<file path="config.mk">
export PLATFORM = asap7
export DESIGN_NAME = qrow_max_select
export DESIGN_NICKNAME = d
export VERILOG_FILES = /design/src/rtl/qrow_max_select.sv
export SDC_FILE = /design/constraint.sdc
export NUM_CORES = 1
export LEC_CHECK = 0
export ABC_AREA = 1
export BUFFER_PORTS_ARGS = -buffer_cell BUFx2_ASAP7_75t_R
export CAP_MARGIN = 20
export CORE_ASPECT_RATIO = 0.6
export CORE_MARGIN = 1
export CORE_UTILIZATION = 47
export CORNER = TC
export DETAILED_ROUTE_END_ITERATION = 7
export GPL_ROUTABILITY_DRIVEN = 0
export PLACE_DENSITY = 0.74
export SLEW_MARGIN = 20
export SYNTH_ARGS = -nofsm -noshare
export SYNTH_HDL_FRONTEND = slang
export SYNTH_SLANG_ARGS = --single-unit
</file>
<file path="constraint.sdc">
# times in ps, capacitances in fF
create_clock -name clk -period 990 [get_ports clk]
set_input_delay 148.5 -clock clk [delete_from_list [all_inputs] [get_ports clk]]
set_output_delay 148.5 -clock clk [all_outputs]
set_load 5 [all_outputs]
</file>
<file path="src/rtl/qrow_max_select.sv">
// Streams one Q-table row, tracks the signed greedy max and the explore candidate,
// and reports the chosen action, its Q value and the reward for (state, action).
module qrow_max_select #(
  parameter int          NUM_STATES  = 36,
  parameter int          NUM_ACTIONS = 4,
  parameter int          Q_W         = 16,
  parameter int          R_W         = 8,
  parameter int          GOAL_S0     = 35,
  parameter int          GOAL_A0     = 1,
  parameter int          GOAL_S1     = 30,
  parameter int          GOAL_A1     = 0,
  parameter int          REWARD_VAL  = 10,
  parameter logic [15:0] LFSR_SEED   = 16'hACE1,
  localparam int         S_W         = $clog2(NUM_STATES),
  localparam int         A_W         = $clog2(NUM_ACTIONS),
  localparam int         QA_W        = $clog2(NUM_STATES * NUM_ACTIONS)
) (
  input  logic            clk,
  input  logic            rst_n,
  input  logic            start,
  input  logic [S_W-1:0]  state,
  input  logic            explore,
  output logic            q_rd_en,
  output logic [QA_W-1:0] q_rd_addr,
  input  logic [Q_W-1:0]  q_rd_data,
  output logic            busy,
  output logic            done,
  output logic            err,
  output logic [Q_W-1:0]  max_q,
  output logic [A_W-1:0]  max_act,
  output logic [A_W-1:0]  act,
  output logic [Q_W-1:0]  act_q,
  output logic [R_W-1:0]  reward
);

  typedef enum logic [1:0] {S_IDLE, S_READ, S_DRAIN, S_DONE} fsm_t;

  fsm_t            r_fsm, w_fsm_nxt;
  logic [S_W-1:0]  r_state;
  logic            r_explore, r_err;
  logic [A_W-1:0]  r_rnd, r_idx, r_cap_idx, r_max_act;
  logic            r_cap_vld;
  logic [Q_W-1:0]  r_max_q, r_exp_q;
  logic [15:0]     r_lfsr;
  logic            r_done, r_err_o;
  logic [Q_W-1:0]  r_max_q_o, r_act_q_o;
  logic [A_W-1:0]  r_max_act_o, r_act_o;
  logic [R_W-1:0]  r_reward_o;

  logic            w_bad_state, w_last_rd, w_goal;
  logic [A_W:0]    w_rnd_ext;
  logic [A_W-1:0]  w_rnd, w_act;
  logic [Q_W-1:0]  w_act_q;

  assign w_bad_state = {1'b0, state} >= (S_W+1)'(NUM_STATES);
  assign w_last_rd   = r_idx == A_W'(NUM_ACTIONS - 1);
  assign w_rnd_ext   = {1'b0, r_lfsr[A_W-1:0]};
  assign w_rnd       = (w_rnd_ext >= (A_W+1)'(NUM_ACTIONS))
                       ? A_W'(w_rnd_ext - (A_W+1)'(NUM_ACTIONS)) : r_lfsr[A_W-1:0];

  always_ff @(posedge clk or negedge rst_n) begin
    if (!rst_n) r_fsm <= S_IDLE;
    else        r_fsm <= w_fsm_nxt;
  end

  always_comb begin
    w_fsm_nxt = r_fsm;
    case (r_fsm)
      S_IDLE:  if (start) w_fsm_nxt = w_bad_state ? S_DONE : S_READ;
      S_READ:  if (w_last_rd) w_fsm_nxt = S_DRAIN;
      S_DRAIN: w_fsm_nxt = S_DONE;
      S_DONE:  w_fsm_nxt = S_IDLE;
      default: w_fsm_nxt = S_IDLE;
    endcase
  end

  always_comb begin
    q_rd_en   = r_fsm == S_READ;
    busy      = r_fsm != S_IDLE;
    q_rd_addr = QA_W'(r_state) * QA_W'(NUM_ACTIONS) + QA_W'(r_idx);
  end

  always_ff @(posedge clk or negedge rst_n) begin
    if (!rst_n) r_lfsr <= LFSR_SEED;
    else        r_lfsr <= {r_lfsr[14:0], r_lfsr[15] ^ r_lfsr[13] ^ r_lfsr[12] ^ r_lfsr[10]};
  end

  // Read data trails the strobe by one cycle, so the index is delayed alongside it.
  always_ff @(posedge clk or negedge rst_n) begin
    if (!rst_n) begin
      r_state   <= '0;
      r_explore <= 1'b0;
      r_err     <= 1'b0;
      r_rnd     <= '0;
      r_idx     <= '0;
      r_cap_vld <= 1'b0;
      r_cap_idx <= '0;
      r_max_q   <= '0;
      r_max_act <= '0;
      r_exp_q   <= '0;
    end else begin
      r_cap_vld <= q_rd_en;
      r_cap_idx <= r_idx;
      if (r_fsm == S_IDLE && start) begin
        r_state   <= state;
        r_explore <= explore;
        r_err     <= w_bad_state;
        r_rnd     <= w_rnd;
        r_idx     <= '0;
      end else if (r_fsm == S_READ) begin
        r_idx <= r_idx + 1'b1;
      end
      if (r_cap_vld) begin
        if (r_cap_idx == '0 || $signed(q_rd_data) > $signed(r_max_q)) begin
          r_max_q   <= q_rd_data;
          r_max_act <= r_cap_idx;
        end
        if (r_cap_idx == r_rnd) r_exp_q <= q_rd_data;
      end
    end
  end

  assign w_act   = r_explore ? r_rnd : r_max_act;
  assign w_act_q = r_explore ? r_exp_q : r_max_q;
  assign w_goal  = (r_state == S_W'(GOAL_S0) && w_act == A_W'(GOAL_A0)) ||
                   (r_state == S_W'(GOAL_S1) && w_act == A_W'(GOAL_A1));

  always_ff @(posedge clk or negedge rst_n) begin
    if (!rst_n) begin
      r_done      <= 1'b0;
      r_err_o     <= 1'b0;
      r_max_q_o   <= '0;
      r_max_act_o <= '0;
      r_act_o     <= '0;
      r_act_q_o   <= '0;
      r_reward_o  <= '0;
    end else begin
      r_done <= r_fsm == S_DONE;
      if (r_fsm == S_DONE) begin
        r_err_o     <= r_err;
        r_max_q_o   <= r_err ? '0 : r_max_q;
        r_max_act_o <= r_err ? '0 : r_max_act;
        r_act_o     <= r_err ? '0 : w_act;
        r_act_q_o   <= r_err ? '0 : w_act_q;
        r_reward_o  <= (!r_err && w_goal) ? R_W'(REWARD_VAL) : '0;
      end
    end
  end

  assign done    = r_done;
  assign err     = r_err_o;
  assign max_q   = r_max_q_o;
  assign max_act = r_max_act_o;
  assign act     = r_act_o;
  assign act_q   = r_act_q_o;
  assign reward  = r_reward_o;

endmodule

</file>
* Word-level counts from Yosys, hierarchy flattened
Index checks and enable logic that the tools add are counted.
** Word-level totals
- Bits in registers :: 113
- Logic and storage cells :: 67
- Output and inout bits :: 56
** Cells by class
- Magnitude comparators :: 3
- Multiplexer cells :: 14
- Reduce and logical (&&, ||, !) cells :: 15
- Equality and inequality tests :: 10
- Add/sub/neg operators :: 3
- Bitwise gates (word level) :: 3
** Operator list (count)
- $mux 16 :: 3
- $mux 2 :: 9
- $gt 16x16->1 :: 1
- $add 8x2->8 :: 1
- $pmux 2 s4 :: 1
- $eq 2x2->1 const B :: 3
- $eq 6x5->1 const B :: 1
- $eq 6x6->1 const B :: 1
- $ge 6x6->1 const B :: 1
- $logic_not 2->1 :: 3
- $reduce_and 2->1 :: 3
- $eq 2x1->1 const B :: 2
- $logic_and 1x1->1 :: 4
- $mux 4 :: 1
- $reduce_bool 2->1 :: 2
- $ge 2x3->1 const B :: 1
- $xor 1x1->1 :: 3
- $add 2x1->2 const B :: 1
- $eq 2x2->1 :: 1
- $logic_or 1x1->1 :: 2
- $ne 2x1->1 const B :: 1
- $ne 2x2->1 const B :: 1
- $sub 2x1->2 const B :: 1
- $logic_not 1->1 :: 1

* Logic depth before layout (Yosys ltp)
Gate-level depths: netlist of the first run.
- Depth after elaboration :: 6
- Mapped depth :: 12
- Mapped depth without buffers :: 10

* Least setup slack after synthesis of the first run
No wires, ideal clock.
- Kind :: input -> register
- Start point :: input port q_rd_data[6]
- End point :: register r_max_q[12]
- Slack :: 580.5 ps
- Stages on the path :: 11
- Data required time :: 968.3 ps
- Data arrival time :: 387.8 ps
- Cells stage by stage :: BUFx6f -> XNOR2x1 -> NOR2x2 -> NAND2x2 -> NOR2x1 -> AOI21x1 -> OAI21x1 -> AOI21x1 -> BUFx6f -> NAND2x1 -> NAND2x2
** On the way
- Word-level cells in the longest chain between the ends :: 3
** RTL lines
- start: declaration :: RTL line 25 : input logic [Q_W-1:0] q_rd_data,
- $gt 16x16->1 :: RTL line 114 : if (r_cap_idx == '0 || $signed(q_rd_data) > $signed(r_max_q)) begin
- $logic_or 1x1->1 :: RTL line 114
- $reduce_and 2->1 (no source line)
- end signal: assignment :: RTL line 115 : r_max_q <= q_rd_data;
- end: declaration :: RTL line 43 : logic [Q_W-1:0] r_max_q, r_exp_q;
Every way passes these cells.
A chain may end at the register's enable or synchronous reset.

* Worst setup path after layout of the first run
- Start point :: register r_fsm[1]
- End point :: output port q_rd_en
** On the way
- Word-level cells in the longest chain between the ends :: 1
** RTL lines
- start: declaration :: RTL line 38 : fsm_t r_fsm, w_fsm_nxt;
- start signal: assignment :: RTL line 63 : else r_fsm <= w_fsm_nxt;
- $eq 2x1->1 :: RTL line 78 : q_rd_en = r_fsm == S_READ;
- end: declaration :: RTL line 23 : output logic q_rd_en,
Every way passes these cells.

==> impl_metrics.py, run 1 <==
metrics = {
    "status": {
        "outcome": "finished, final reports clean",
    },
    "power_and_ir_drop": {
        "power_density_nw_per_um2": 6930,
        "combPwrFrac": 0.550,
        "power_switching_uw": 297,
        "p_leak_uw": 0.0540,
        "pwr-share-clk": 0.109,
        "vdd_ir_drop_max_mv": 1.74,
        "p_int_uw": 348,
        "p_seq_frac": 0.341,
        "report.power.total_uw": 645,
        "power.share.switching": 0.460,
    },
    "final_layout": {
        "fillers": 888,
        "postLayoutCoreUtil": 0.556,
        "drive_gt1_frac": 0.225,
        "syn_to_final_growth_pct": 16.8,
        "multiInputGateArea_sq_um": 32.5,
        "n_antenna_cell": 0,
        "stdcell_count": 804,
        "nets": 751,
        "seqCellArea_sq_um": 40.2,
    },
    "synthesis": {
        "synthArstFlopShare": 1.00,
        "synth-seq-area-share": 0.504,
        "synthDistinctLibCells": 27,
        "synthAdderAreaFrac": 0.00329,
        "postSynthCellCount": 548,
        "yosysTopAreaCell": "DFFASRHQNx1",
        "yosys_most_used_dff": "DFFASRHQNx1",
        "syn-cell-area_sq_um": 79.7,
        "yosys.area_share.simple": 0.186,
        "synth_compound_area_frac": 0.163,
        "synth_top_area_frac": 0.504,
        "synth_most_common_cell": "NAND2x1",
        "synth_warnings": 1,
        "synth_xor_area_frac": 0.0567,
        "synth_common_cells": "NAND2x1 (112), DFFASRHQNx1 (106), INVx1 (101), NOR2x1 (30), OAI21x1 (28)",
        "synthTopCellsByArea": "DFFASRHQNx1 (50%), NAND2x1 (12%), INVx1 (5.5%)",
        "synth_comb_area_leader": "simple AND/OR/NAND/NOR gates",
        "syn_avg_cell_area_sq_um": 0.145,
        "ys_ff_latch": 106,
    },
    "clock_tree": {
        "cts-root-buf": "BUFx4",
        "cts_inserted_buffers": 9,
        "cts_resized": 0,
        "cts_buffer_depth": 2,
        "h-tree-depth": 3,
        "clk_pin_slew_ps": 33,
        "clk_latency_ps": 70,
        "hold_buffers": 0,
        "cts.sinks": 106,
        "tritoncts": "done",
        "postCtsSetupBuffers": 0,
    },
    "timing": {
        "final.setup.tns_ps": 0,
        "finalSetupViolations": 0,
        "fin_crit_ps": 382,
        "clock.fmax_ghz": 2.62,
        "period_share": 0.386,
        "maxSlewViolCount": 0,
        "maxSlewHeadroom": 0.216,
        "final_hold_viol_count": 0,
        "skew_ps": 6.61,
        "tightest_slew_ps": 251,
        "rsz0062_at_grt": "no",
    },
    "floorplanning": {
        "row_count": 37,
        "die_width_um": 18.8,
        "die_y_um": 12.1,
        "num_io_pins": 82,
        "core_sq_um": 167,
        "start_util": 0.476,
        "die_area_sq_um": 227,
    },
    "worst_setup_path": {
        "end_kind": "primary output",
        "cp.required_ps": 842,
        "critical_path_class": "flip-flop to primary output",
        "start_kind": "flip-flop",
        "crit_fanout": 4,
        "arrival_ps": 233,
    },
    "grt": {
        "grt_pass1_vias": 4942,
        "overflow": 0,
        "grt_pass1_wl_um": 2430,
        "grt_usage": 0.0839,
        "grt_max_degree": 71,
    },
    "route": {
        "drc": 0,
        "drt_iter0_markers": 97,
        "wl_per_cell_um": 1.87,
        "ant_nets": 0,
        "num_vias": 5275,
        "viasPerCell": 6.56,
        "totalWireLength_um": 1500,
        "dr.pass1.iters": 2,
    },
    "placed_design": {
        "io_buffers": 75,
        "hpwl_um": 1070,
        "dpl.cell_count": 786,
    },
    "min_path": {
        "hp-class": "flip-flop to flip-flop",
    },
    "flow_run": {
        "maxCapViolCount": 0,
    },
}
## stage by stage
stage | worst slack (ps) | area, sq um | hold slack [ps]
after global routing | 598 | 93.1 | 44.2
after floorplan | 580 | 84.5 | 46.6
after CTS | 607 | 92.8 | 42.9
final | 608 | 93.1 | 43.6
after global placement | 521 | 90.0 | 46.8
after detailed placement | 554 | 90.6 | 47.4
## placed cells by master, fill, tap and decap left out, types with 2 or more instances in the layout
cell type,instances
BUFx2,75
OAI21x1,28
DFFASRHQNx1,106
INVx1,101
AO21x1,17
MAJx2,2
TIELOx1,6
OR3x1,3
AO22x1,20
XOR2x2,17
OA21x2,20
BUFx6f,6
INVx4,2
NAND2x2,4
NOR2x1,30
AO32x1,17
BUFx4,9
XNOR2x1,2
BUFx3,5
XNOR2x2,9
NOR2x2,2
NAND2x1,112
AOI21x1,12
AND2x2,9
TIEHIx1,106
AND3x1,3
## worst paths after layout
| kind | cells past startpoint | from | slack, ps | to |
|---|---|---|---|---|
| setup / recovery | 3 | r_fsm[1]$_DFFE_PN0P_ | 608 | q_rd_en |
| hold / removal | 1 | r_lfsr[6]$_DFF_PN1_ | 44 | r_lfsr[7]$_DFF_PN1_ |
| setup reg to reg | 10 | r_max_q[14]$_DFFE_PN0P_ | 637 | r_max_q[8]$_DFFE_PN0P_ |
| hold reg to reg | 1 | r_lfsr[6]$_DFF_PN1_ | 44 | r_lfsr[7]$_DFF_PN1_ |
| max in group asynchronous | 2 | rst_n | 701 | r_lfsr[5]$_DFF_PN1_ |
| min in group asynchronous | 1 | rst_n | 87 | max_q[4]$_DFFE_PN0P_ |
## logic make-up (layout without fill, tap and decap cells)
kind of cell	Yosys count	in the layout
other cells	2	112
simple gates	165	165
flops	106	106
compound gates	115	115
fa+ha+maj	2	2
buf+inv	130	202
xor+xnor	28	28
## cell type report
type                            count  area share
Clock buffer                       11      0.0128
Clock inverter                      5      0.0103
Inverter                          101      0.0475
Multi-Input combinational cell    310       0.350
Sequential cell                   106       0.432
Tap cell                           74      0.0232
Tie cell                          112      0.0526
Timing Repair Buffer               85      0.0721
## worst max-delay path: stages (launching register included)
cell	delay (ps)
DFFASRHQNx1	79
INVx1	27
NOR2x1	22
BUFx2	35
## routing by layer
metal	global-route usage	routed length, um	part of all wire
M2	0.205	604	0.40
M3	0.156	693	0.46
M4	0.0341	159	0.11
M5	0.0204	44	0.029
M6	0	0	0
M7	0	0	0
## power groups by stage
stage	clock, uW	combinational, uW	sequential [uW]
6_report	70.3	354	220
5_1_grt	75.2	372	224
4_1_cts	71.2	353	220
3_5_place_dp	0	351	224
3_3_place_gp	0	339	223
2_1_floorplan	0	292	220
## registers in the layout, indices dropped and copies added (netlist names), 6 cells and up
name	flops
r_exp_q	16
r_lfsr	16
r_max_q	16
max_q	16
r_state	6
act_q	16
Note: power is estimated with default switching activity, not from simulation.
==> run 2: changes to the inputs <==
PLACE_DENSITY = 0.76   (was 0.74)
clock period = 320 ps   (was 990 ps; I/O delays follow)
==> run 2 against run 1 <==
  * Non-clock buffer count is 28 higher
  * Clock-buffer cell count is 1 lower
  * Critical endpoint is now r_max_act[1]$_DFFE_PN0P_
  * Routed wire length is 1.9% higher
==> impl_metrics.py, run 2 (synthesis results as in run 1) <==
metrics = {
    "status": {
        "outcome": "finished, final reports clean",
    },
    "timing": {
        "maxSlewViolCount": 0,
        "clock.fmax_ghz": 3.23,
        "fin_crit_ps": 310,
        "skew_ps": 6.58,
        "final.setup.tns_ps": 0,
        "period_share": 0.969,
        "finalSetupViolations": 0,
        "rsz0062_at_grt": "no",
        "tightest_slew_ps": 172,
        "maxSlewHeadroom": 0.464,
        "final_hold_viol_count": 0,
    },
    "floorplanning": {
        "core_sq_um": 167,
        "row_count": 37,
        "num_io_pins": 82,
        "die_area_sq_um": 227,
        "start_util": 0.476,
        "die_width_um": 18.8,
        "die_y_um": 12.1,
    },
    "final_layout": {
        "fillers": 853,
        "drive_gt1_frac": 0.256,
        "final_area_sq_um": 95.8,
        "nets": 779,
        "n_antenna_cell": 0,
        "final_cell_mix": "NAND2x1 (110), DFFASRHQNx1 (106), TIEHIx1 (106)",
        "postLayoutCoreUtil": 0.573,
        "layout_commonest_cell": "NAND2x1",
        "syn_to_final_growth_pct": 20.3,
    },
    "power_and_ir_drop": {
        "power_density_nw_per_um2": 21300,
        "power_switching_uw": 940,
        "p_int_uw": 1100,
        "p_seq_frac": 0.326,
        "pwr-share-clk": 0.113,
        "vdd_ir_drop_max_mv": 4.52,
        "p_leak_uw": 0.0567,
        "combPwrFrac": 0.562,
        "power.share.switching": 0.460,
    },
    "grt": {
        "grt_pass1_vias": 5047,
        "grt_usage": 0.0849,
        "grt_pass1_wl_um": 2480,
        "grt_max_degree": 43,
        "overflow": 0,
    },
    "route": {
        "dr.pass1.iters": 2,
        "drt_iter0_markers": 100,
        "viasPerCell": 6.47,
        "ant_nets": 0,
        "totalWireLength_um": 1530,
        "wl_per_cell_um": 1.84,
        "num_vias": 5385,
        "drc": 0,
    },
    "worst_setup_path": {
        "rr_worst_depth": 10,
        "arrival_ps": 361,
        "cp.required_ps": 371,
        "reg2reg_to": "r_max_act[1]$_DFFE_PN0P_",
        "end_kind": "flip-flop",
        "rr_startpoint": "r_max_q[14]$_DFFE_PN0P_",
        "critical_path_class": "flip-flop to flip-flop",
        "ff2ff_setup_slack_ps": 10,
        "start_kind": "flip-flop",
        "crit_fanout": 11,
    },
    "clock_tree": {
        "cts_inserted_buffers": 9,
        "clk_pin_slew_ps": 35,
        "cts-root-buf": "BUFx4",
        "h-tree-depth": 3,
        "clk_latency_ps": 69,
        "cts_buffer_depth": 2,
        "cts.sinks": 106,
        "tritoncts": "done",
    },
    "flow_run": {
        "maxCapViolCount": 0,
    },
    "placed_design": {
        "dpl_cell_area_sq_um": 92.3,
        "io_buffers": 75,
        "hpwl_um": 1130,
    },
    "min_path": {
        "hp-start": "q_rd_data[7]",
        "hp-class": "input pin to flip-flop",
        "hold_depth": 2,
        "hold_path_end": "r_exp_q[7]$_DFFE_PN0P_",
    },
}
[run 2: cell types whose count changed in the layout (fill, tap and decap cells not counted), moves of 2 or more]
| cell | delta |
|---|---|
| BUFx3 | +21 |
| BUFx2 | +8 |
| BUFx6f | -3 |
| CKINVDCx8 | +2 |
| INVx4 | -2 |
| NAND2x1 | -2 |
| NAND2x2 | +2 |
[run 2: worst max-delay path by stage]
stage	startpoint	to	slack, ps
2_1_floorplan	r_max_q[8]$_DFFE_PN0P_	r_max_q[6]$_DFFE_PN0P_	-6
3_3_place_gp	q_rd_data[14]	r_max_q[11]$_DFFE_PN0P_	17
3_5_place_dp	r_max_q[5]$_DFFE_PN0P_	r_max_q[13]$_DFFE_PN0P_	9
4_1_cts	r_max_q[5]$_DFFE_PN0P_	r_max_q[13]$_DFFE_PN0P_	6
5_1_grt	r_max_q[6]$_DFFE_PN0P_	r_max_q[13]$_DFFE_PN0P_	0.2
6_report	r_max_q[14]$_DFFE_PN0P_	r_max_act[1]$_DFFE_PN0P_	10
[run 2: area by class of cell]
class	instances	area [sq um]	share of cell area
inverter	101	4.42	0.0461
tie	112	4.90	0.0511
multi-input combinational	310	32.7	0.341
clock inverter	6	1.50	0.0157
timing repair buffer	113	8.88	0.0927
clock buffer	10	1.12	0.0117
sequential	106	40.2	0.419
tap	74	2.16	0.0225
[run 2: through the flow]
step | setup slack (ps) | total power [uW] | std cells | hold slack, ps
2_1_floorplan | -6.41 | 1580 | 658 | 21.3
3_3_place_gp | 16.9 | 1800 | 805 | 47.2
3_5_place_dp | 9.01 | 1810 | 805 | 47.8
4_1_cts | 5.97 | 2040 | 830 | 0.961
5_1_grt | 0.185 | 2120 | 832 | 0.645
6_report | 9.93 | 2040 | 832 | 2.80
[run 2: per-layer routing]
metal	wire, um	vias up	share of wire	global-route usage
M7	0	-	0	0
M5	37	0	0.024	0.0178
M6	0	0	0	0
M1	-	1991	-	-
M3	692	358	0.45	0.154
M4	179	42	0.12	0.0301
M2	622	2994	0.41	0.221
[run 2: what timing repair did]
| action | in CTS | in global routing |
|---|---|---|
| resized for setup | 0 | 1 |
| setup buffers | 0 | 2 |
| endpoints found under the hold margin | 29 | 0 |
| hold buffers | 9 | 0 |
| setup endpoints to repair | 0 | 7 |
[run 2: power by group through the flow]
stage | clock network, uW | registers [uW] | logic, uW
after floorplan | 0 | 680 | 905
after global placement | 0 | 676 | 1120
after global routing | 244 | 674 | 1200
after detailed placement | 0 | 680 | 1130
after CTS | 232 | 668 | 1140
final | 230 | 665 | 1150
[run 2: critical path: stages, from the launching register on]
cell and delay [ps]:
DFFASRHQNx1 83, XOR2x2 44, NAND2x1 17, NOR2x1 23, NAND2x1 14, AOI21x1 15
OAI21x1 13, AOI21x1 20, BUFx6f 31, NAND2x1 14, NAND2x1 12
==> run 3: changes to the inputs <==
CELL_PAD_IN_SITES_DETAIL_PLACEMENT = 1   (was unset)
CELL_PAD_IN_SITES_GLOBAL_PLACEMENT = 2   (was unset)
CORE_UTILIZATION = 42   (was 47)
PLACE_DENSITY = 0.91   (was 0.76)
clock period = 400 ps   (was 320 ps; I/O delays follow)
==> run 3 against run 2 <==
  * Hold slack improved by 1.9 ps
  * Clock power down 22%
  * Combinational power down 25%
  * Worst setup slack better by 44 ps
  * Global-route usage is 0.22 points lower
  * Cell area decreased by 3.5%
==> impl_metrics.py, run 3 (synthesis results as in run 1) <==
metrics = {
    "worst_setup_path": {
        "crit_fanout": 14,
        "end_kind": "flip-flop",
        "rr_startpoint": "r_max_q[6]$_DFFE_PN0P_",
        "cp.required_ps": 451,
        "critical_path_class": "flip-flop to flip-flop",
        "arrival_ps": 398,
        "setup.worst_path.start": "r_max_q[6]$_DFFE_PN0P_",
        "start_kind": "flip-flop",
    },
    "clock_tree": {
        "cts_inserted_buffers": 9,
        "cts.sinks": 106,
        "clk_latency_ps": 69,
        "h-tree-depth": 3,
        "cts_resized": 0,
        "postCtsSetupBuffers": 0,
        "clk_pin_slew_ps": 33,
        "cts_buffer_depth": 2,
        "hold_buffers": 0,
        "cts-root-buf": "BUFx4",
        "tritoncts": "done",
    },
    "timing": {
        "tightest_slew_ps": 256,
        "maxSlewViolCount": 0,
        "holdWs_ps": 4.68,
        "finalSetupViolations": 0,
        "setup_slack_ps": 53.5,
        "skew_ps": 5.56,
        "rsz0062_at_grt": "no",
        "fin_crit_ps": 346,
        "clock.fmax_ghz": 2.89,
        "final_hold_viol_count": 0,
        "period_share": 0.866,
        "maxSlewHeadroom": 0.201,
        "final.setup.tns_ps": 0,
    },
    "final_layout": {
        "multiInputGateArea_sq_um": 32.5,
        "fillers": 1261,
        "drive_gt1_frac": 0.224,
        "seqCellArea_sq_um": 40.2,
        "final_cell_mix": "NAND2x1 (112), DFFASRHQNx1 (106), TIEHIx1 (106)",
        "syn_to_final_growth_pct": 16.1,
        "nets": 750,
        "stdcell_count": 807,
        "n_antenna_cell": 0,
        "layout_commonest_cell": "NAND2x1",
    },
    "power_and_ir_drop": {
        "power_density_nw_per_um2": 17200,
        "power_switching_uw": 733,
        "p_seq_frac": 0.346,
        "combPwrFrac": 0.541,
        "vdd_ir_drop_max_mv": 3.86,
        "p_int_uw": 856,
        "p_leak_uw": 0.0534,
        "power.share.switching": 0.461,
        "pwr-share-clk": 0.113,
    },
    "grt": {
        "grt_pass1_vias": 5279,
        "overflow": 0,
        "grt_max_degree": 65,
        "grt_pass1_wl_um": 2660,
        "grt_usage": 0.0827,
    },
    "placed_design": {
        "io_buffers": 75,
        "hpwl_um": 1200,
        "dp_slack_ps": 54.5,
        "dpl.cell_count": 791,
    },
    "floorplanning": {
        "row_count": 39,
        "die_area_sq_um": 251,
        "num_io_pins": 82,
        "die_y_um": 12.7,
        "core_sq_um": 187,
        "die_width_um": 19.8,
        "start_util": 0.427,
    },
    "route": {
        "drt_iter0_markers": 98,
        "viasPerCell": 6.54,
        "dr.pass1.iters": 2,
        "wl_per_cell_um": 2.01,
        "ant_nets": 0,
        "totalWireLength_um": 1620,
        "wl_m2_um": 685,
        "num_vias": 5281,
        "wl_m3_um": 750,
        "m4_length_um": 149,
        "drc": 0,
    },
    "flow_run": {
        "maxCapViolCount": 0,
    },
    "status": {
        "outcome": "finished, final reports clean",
    },
    "min_path": {
        "hp-class": "input pin to flip-flop",
        "hp-start": "state[0]",
    },
}
run 3: cell count changes in the layout (fill, tap and decap cells not counted), moves of 2 or more:
cell / before / now
BUFx2: 83 / 75
INVx5: 1 / 3
NAND2x1: 110 / 112
CKINVDCx8: 2 / 0
NAND2x2: 6 / 4
BUFx6f: 3 / 1
BUFx3: 26 / 9
CKINVDCx5p33: 2 / 0
run 3: power by group through the flow:
stage	logic (uW)	registers [uW]	clock network (uW)
after floorplan	722	544	0
after global placement	850	557	0
after detailed placement	863	560	0
after CTS	867	551	183
after global routing	906	560	192
final	859	550	180
run 3: area by class of cell:
| cell class | instances | area share |
|---|---|---|
| Tap cell | 78 | 0.0246 |
| Clock buffer | 12 | 0.0151 |
| Sequential cell | 106 | 0.435 |
| Tie cell | 112 | 0.0530 |
| Timing Repair Buffer | 84 | 0.0685 |
| Inverter | 101 | 0.0478 |
| Multi-Input combinational cell | 310 | 0.352 |
| Clock inverter | 4 | 0.00426 |
run 3: worst max-delay path, cell delays in order, from the launching register on:
cell	delay [ps]
DFFASRHQNx1	85
XNOR2x1	39
NOR2x2	23
NAND2x2	19
NOR2x1	13
OAI21x1	15
NAND2x1	11
AOI21x1	29
BUFx3	46
OAI21x1	22
NAND2x2	17
run 3: metal layers:
layer / up-vias / track usage / share of wire
M6: 0 / 0 / 0
M3: 252 / 0.159 / 0.46
M7: - / 0 / 0
M1: 1934 / - / -
M4: 44 / 0.0303 / 0.092
M2: 3049 / 0.201 / 0.42
M5: 2 / 0.0166 / 0.020
run 3: per-stage QoR:
stage                     utilization  total power, uW  cell area, sq um
after global placement          0.486             1410              90.6
after CTS                       0.496             1600              92.4
after detailed placement        0.486             1420              90.6
final                           0.496             1590              92.4
after global routing            0.496             1660              92.4
after floorplan                     -             1270              84.5
run 3: path summary, 6_finish.rpt:
| path | endpoint | depth (start not counted) | slack, ps |
|---|---|---|---|
| worst min-delay path | r_state[0]$_DFFE_PN0P_ | 2 | 5 |
| worst max-delay path | r_max_q[12]$_DFFE_PN0P_ | 10 | 54 |
| max in group asynchronous | max_q[7]$_DFFE_PN0P_ | 2 | 252 |
| worst min register to register | r_lfsr[15]$_DFF_PN1_ | 1 | 43 |
| min in group asynchronous | r_lfsr[2]$_DFF_PN0_ | 1 | 13 |
| worst max register to register | r_max_q[12]$_DFFE_PN0P_ | 10 | 54 |
